==> src/rtl/serial_rx_pkg.sv <==
// Shared definitions for the serial receive path: frame defaults and FSM state encoding.
package serial_rx_pkg;

    // Frame geometry shared with the transmit side.
    localparam int N_DEFAULT  = 8;
    localparam int OS_DEFAULT = 4;

    // Receiver FSM states.
    typedef enum logic [2:0] {
        IDLE  = 3'd0,
        START = 3'd1,
        DATA  = 3'd2,
        STOP  = 3'd3,
        BREAK = 3'd4
    } rx_state_t;

endpackage

==> src/rtl/serial_rx_bit_timer.sv <==
// Oversampling bit timer: produces one tick per sample instant. After a restart with
// 'half' set, the first tick lands half a bit period in (the start-bit midpoint); later
// ticks are one full bit period apart.
module rx_bit_timer
    import serial_rx_pkg::*;
#(
    parameter int OS = OS_DEFAULT
) (
    input  logic clk,
    input  logic reset,
    input  logic restart,
    input  logic half,
    output logic tick
);

    localparam int CW = (OS > 1) ? $clog2(OS) : 1;
    localparam logic [CW-1:0] HALF_LAST = CW'(OS / 2 - 1);
    localparam logic [CW-1:0] FULL_LAST = CW'(OS - 1);

    logic [CW-1:0] cnt_r;
    logic          half_r;
    logic [CW-1:0] last_s;

    // Terminal count depends on whether we are in the initial half-period.
    always_comb begin
        last_s = FULL_LAST;
        if (half_r) begin
            last_s = HALF_LAST;
        end else begin
            last_s = FULL_LAST;
        end
        tick = (cnt_r == last_s);
    end

    // Counter: restart wins, otherwise wrap to zero on each tick.
    always_ff @(posedge clk or posedge reset) begin
        if (reset) begin
            cnt_r  <= {CW{1'b0}};
            half_r <= 1'b1;
        end else if (restart) begin
            cnt_r  <= {CW{1'b0}};
            half_r <= half;
        end else if (tick) begin
            cnt_r  <= {CW{1'b0}};
            half_r <= 1'b0;
        end else begin
            cnt_r  <= cnt_r + CW'(1);
        end
    end

endmodule

==> src/rtl/serial_rx.sv <==
// Frame deserializer: start-bit hunt, midpoint sampling, LSB-first shift, stop-bit check,
// and a one-entry valid/ready output buffer with framing/overrun error pulses.
module serial_rx
    import serial_rx_pkg::*;
#(
    parameter int N  = N_DEFAULT,
    parameter int OS = OS_DEFAULT
) (
    input  logic         clk,
    input  logic         reset,
    input  logic         din,
    output logic [N-1:0] dout,
    output logic         valid,
    input  logic         ready,
    output logic         frame_err,
    output logic         overrun
);

    localparam int IW = $clog2(N + 1);
    localparam logic [IW-1:0] LAST_BIT = IW'(N - 1);

    rx_state_t     state_r, state_s;
    logic [IW-1:0] idx_r, idx_s;
    logic [N-1:0]  sh_r, sh_s;
    logic          restart_s;
    logic          tick_s;
    logic          complete_s;
    logic          ferr_s;

    // The timer is held cleared while idle so the detection cycle starts the half period.
    rx_bit_timer #(.OS(OS)) u_timer (
        .clk     (clk),
        .reset   (reset),
        .restart (restart_s),
        .half    (1'b1),
        .tick    (tick_s)
    );

    // FSM, bit index and shift register state.
    always_ff @(posedge clk or posedge reset) begin
        if (reset) begin
            state_r <= IDLE;
            idx_r   <= {IW{1'b0}};
            sh_r    <= {N{1'b0}};
        end else begin
            state_r <= state_s;
            idx_r   <= idx_s;
            sh_r    <= sh_s;
        end
    end

    // Next-state logic; din only matters at ticks, or while idle / in break.
    always_comb begin
        state_s    = state_r;
        idx_s      = idx_r;
        sh_s       = sh_r;
        restart_s  = 1'b0;
        complete_s = 1'b0;
        ferr_s     = 1'b0;
        case (state_r)
            IDLE: begin
                restart_s = 1'b1;
                if (!din) begin
                    state_s = START;
                end else begin
                    state_s = IDLE;
                end
            end
            START: begin
                if (tick_s) begin
                    if (!din) begin
                        state_s = DATA;
                        idx_s   = {IW{1'b0}};
                    end else begin
                        state_s = IDLE;  // glitch, not a real start bit
                    end
                end else begin
                    state_s = START;
                end
            end
            DATA: begin
                if (tick_s) begin
                    sh_s = {din, sh_r[N-1:1]};
                    if (idx_r == LAST_BIT) begin
                        state_s = STOP;
                    end else begin
                        idx_s = idx_r + IW'(1);
                    end
                end else begin
                    state_s = DATA;
                end
            end
            STOP: begin
                if (tick_s) begin
                    if (din) begin
                        complete_s = 1'b1;
                        state_s    = IDLE;
                    end else begin
                        ferr_s  = 1'b1;
                        state_s = BREAK;
                    end
                end else begin
                    state_s = STOP;
                end
            end
            BREAK: begin
                if (din) begin
                    state_s = IDLE;
                end else begin
                    state_s = BREAK;
                end
            end
            default: begin
                state_s = IDLE;
            end
        endcase
    end

    // Output buffer: accept a completed word if empty or being drained this cycle,
    // otherwise drop it and flag overrun.
    always_ff @(posedge clk or posedge reset) begin
        if (reset) begin
            dout      <= {N{1'b0}};
            valid     <= 1'b0;
            frame_err <= 1'b0;
            overrun   <= 1'b0;
        end else begin
            frame_err <= ferr_s;
            overrun   <= 1'b0;
            if (complete_s) begin
                if (!valid || ready) begin
                    dout  <= sh_r;
                    valid <= 1'b1;
                end else begin
                    overrun <= 1'b1;
                end
            end else if (valid && ready) begin
                valid <= 1'b0;
            end else begin
                valid <= valid;
            end
        end
    end

endmodule

==> config.mk <==
export PLATFORM = asap7
export DESIGN_NAME = serial_rx
export DESIGN_NICKNAME = d
export VERILOG_FILES = /design/src/rtl/serial_rx_pkg.sv /design/src/rtl/serial_rx_bit_timer.sv /design/src/rtl/serial_rx.sv
export SDC_FILE = /design/constraint.sdc
export NUM_CORES = 1
export LEC_CHECK = 0
export ABC_AREA = 1
export ABC_CLOCK_PERIOD_IN_PS = 560
export BUFFER_PORTS_ARGS = -buffer_cell BUFx4_ASAP7_75t_R
export CAP_MARGIN = 10
export CORE_AREA = 1.5 1.5 8.2 11
export CORNER = TC
export CTS_CLUSTER_SIZE = 40
export DETAILED_ROUTE_END_ITERATION = 8
export DIE_AREA = 0 0 9.7 12.5
export GPL_ROUTABILITY_DRIVEN = 0
export SKIP_CTS_REPAIR_TIMING = 1
export SLEW_MARGIN = 20
export SYNTH_ARGS = -nofsm -noshare
export SYNTH_HDL_FRONTEND = slang
export SYNTH_SLANG_ARGS = --single-unit
export TNS_END_PERCENT = 100
==> constraint.sdc <==
# times in ps, capacitances in fF
create_clock -name clk -period 560 [get_ports clk]
set_input_delay 28 -clock clk [delete_from_list [all_inputs] [get_ports clk]]
set_output_delay 28 -clock clk [all_outputs]
set_load 5 [all_outputs]
==> run metrics <==
worst hold-check path type=input port to flop; # IOs=15; die area=121 um2; endpoints failing setup=0; Synth Instances=166; Pre-antenna DRT Iters=3; DRC Markers=0; proportion of layout cells with a drive suffix above 1=19.7%; Startpoint Class=flop; M4 Wirelength=21 um; run status=finished clean; Hold Fails Final Rpt=0; register bit total from synthesis=29; worst-skew pair later-pin latency=49 ps; first-pass GRT wire length=599 um; Setup TNS=0 ps; antenna-violating nets left=0; initial core utilization=38.0%; largest net degree at the start of global routing=30; critical path peak fanout=17; drt via density=4.74; Leakage Power=17.9 nW; root buffer cell=BUFx2; TritonCTS clock tree=done; Synth top area share=47.5%; CP arrival=315 ps; Slew Limit Fails=0; num rows=34; Final min period=283 ps; M3 routed WL=169 um; Final Skew=3.98 ps; Die Wd=9.70 um; period utilization=50.6%; most common cell after layout, fill and taps aside=INVx1; DR vias=1,333; hpwl dp=245 um; Ant. Diodes=0; Final Net Count=217; max-capacitance violation count=0; WL M2=123 um; Synth area leaders=DFFASRHQNx1, NAND2x1, AO21x1; Post-Syn Area=23.2 um2; area grow syn2layout=21.5%; grt total ovfl=0; largest area contributor in the netlist=DFFASRHQNx1; H-tree depth=2; Starting DRT DRC Count=14; Rel. slew slack=47.2%; All-Layer GR Usage=3.82%; Cells after DPL=274; VDD IR max=1.27 mV; worst slew pin tran=169 ps; RSZ-0062 raised after global routing=no; vias in the first global route=1,363; Mapped Avg Cell Area=0.140 um2; CTS buffer count=5; worst path required time=591 ps; crit path kind=flop to flop; final wirelength=325 um; register area share after synthesis=47.5%; clock sink count=29; die height=12.5 um; clock slew at reported path FFs=27 ps; YS warnings=1; most frequent cells in the layout=INVx1, DFFASRHQNx1, TIEHIx1, NAND2x1; core footprint=61.0 um2; Crit. End Element=flop; PwrDens=8710 mW/mm2; Non-Filler Instances=281; IO Port Bufs=14; Max Root-Sink Buffers=2; Netlist cell types=21; routed length per instance=1.16 um; fmax=3530 MHz
-- metal layers --
| layer | track usage (%) | share of wire, % | up-vias |
|---|---|---|---|
| M1 | - | - | 566 |
| M2 | 7.30 | 38 | 719 |
| M7 | 0 | 0 | - |
| M4 | 1.60 | 6.5 | 12 |
| M3 | 8.11 | 52 | 36 |
| M6 | 0 | 0 | 0 |
| M5 | 1.57 | 3.4 | 0 |
-- kinds of logic (layout without fill, tap and decap cells) --
kind of cell | count (synthesis) | in the layout | share of synthesized area, %
other | 1 | 29 | 0.189
buffers and inverters | 39 | 58 | 8.56
DFF | 29 | 29 | 47.5
and+or+nand+nor | 67 | 67 | 31.0
AOI/OAI and AO/OA | 30 | 30 | 12.8
-- state kept, by name, summed over array words and instances, names as in the netlist --
signal	flops
dout	8
frame_err	1
idx_r	4
overrun	1
sh_r	8
state_r	3
u_timer.cnt_r	2
u_timer.half_r	1
valid	1
-- cells in the mapped netlist, drive strengths merged --
master     number
INV            36
DFFASRHQN      29
NAND2          27
NOR2           20
AO21           17
NAND3           9
AOI21           6
AND2            5
AND3            4
OAI21           4
BUF             3
OA21            2
OR3             2
OA211           1
TIEHI           1
-- critical path, cell delays in order, from the launching register on --
cell	delay, ps
DFFASRHQNx1	84
AOI21x1	28
NAND2x2	32
NOR2x2	43
AOI21x1	39
NAND2x1	21
NAND2x2	15
-- per-stage QoR --
stage / utilization (%) / setup WS, ps / power, mW / area [um2] / hold WS [ps]
2_1_floorplan: - / 310 / 0.188 / 24.4 / 35.9
3_3_place_gp: 45.1 / 282 / 0.211 / 27.5 / 64.9
3_5_place_dp: 45.1 / 278 / 0.212 / 27.5 / 65.7
4_1_cts: 46.2 / 274 / 0.248 / 28.1 / 9.27
5_1_grt: 46.2 / 259 / 0.257 / 28.1 / 7.01
6_report: 46.2 / 277 / 0.245 / 28.1 / 10.3
-- report_power, final --
group          total [mW]  switching, mW  internal, mW  leakage, nW
Clock              0.0364         0.0197        0.0168        0.648
Combinational       0.116         0.0692        0.0468         12.7
Sequential         0.0925         0.0161        0.0765         4.63
Total               0.245          0.105         0.140         17.9
-- worst paths after layout --
path                                                 start                          to  slack [ps]  cells past startpoint
worst max-delay path            u_timer.half_r$_DFFE_PP1P_        idx_r[3]$_DFFE_PP0P_         277                      6
worst min-delay path                                 ready           overrun$_DFF_PP0_          10                      3
worst max register to register  u_timer.half_r$_DFFE_PP1P_        idx_r[3]$_DFFE_PP0P_         277                      6
worst min register to register         sh_r[7]$_DFFE_PP0P_         dout[7]$_DFFE_PP0P_          59                      1
max in group asynchronous                            reset  u_timer.half_r$_DFFE_PP1P_         494                      3
min in group asynchronous                            reset           overrun$_DFF_PP0_          15                      3
-- area by class of cell --
type | instances | area, um2
Fill cell | 326 | 32.8
Sequential cell | 29 | 11.0
Multi-Input combinational cell | 97 | 10.1
Tap cell | 68 | 1.98
Inverter | 36 | 1.62
Timing Repair Buffer | 15 | 1.52
Tie cell | 29 | 1.27
Clock buffer | 7 | 0.612
Note: power is estimated with default switching activity, not from simulation.
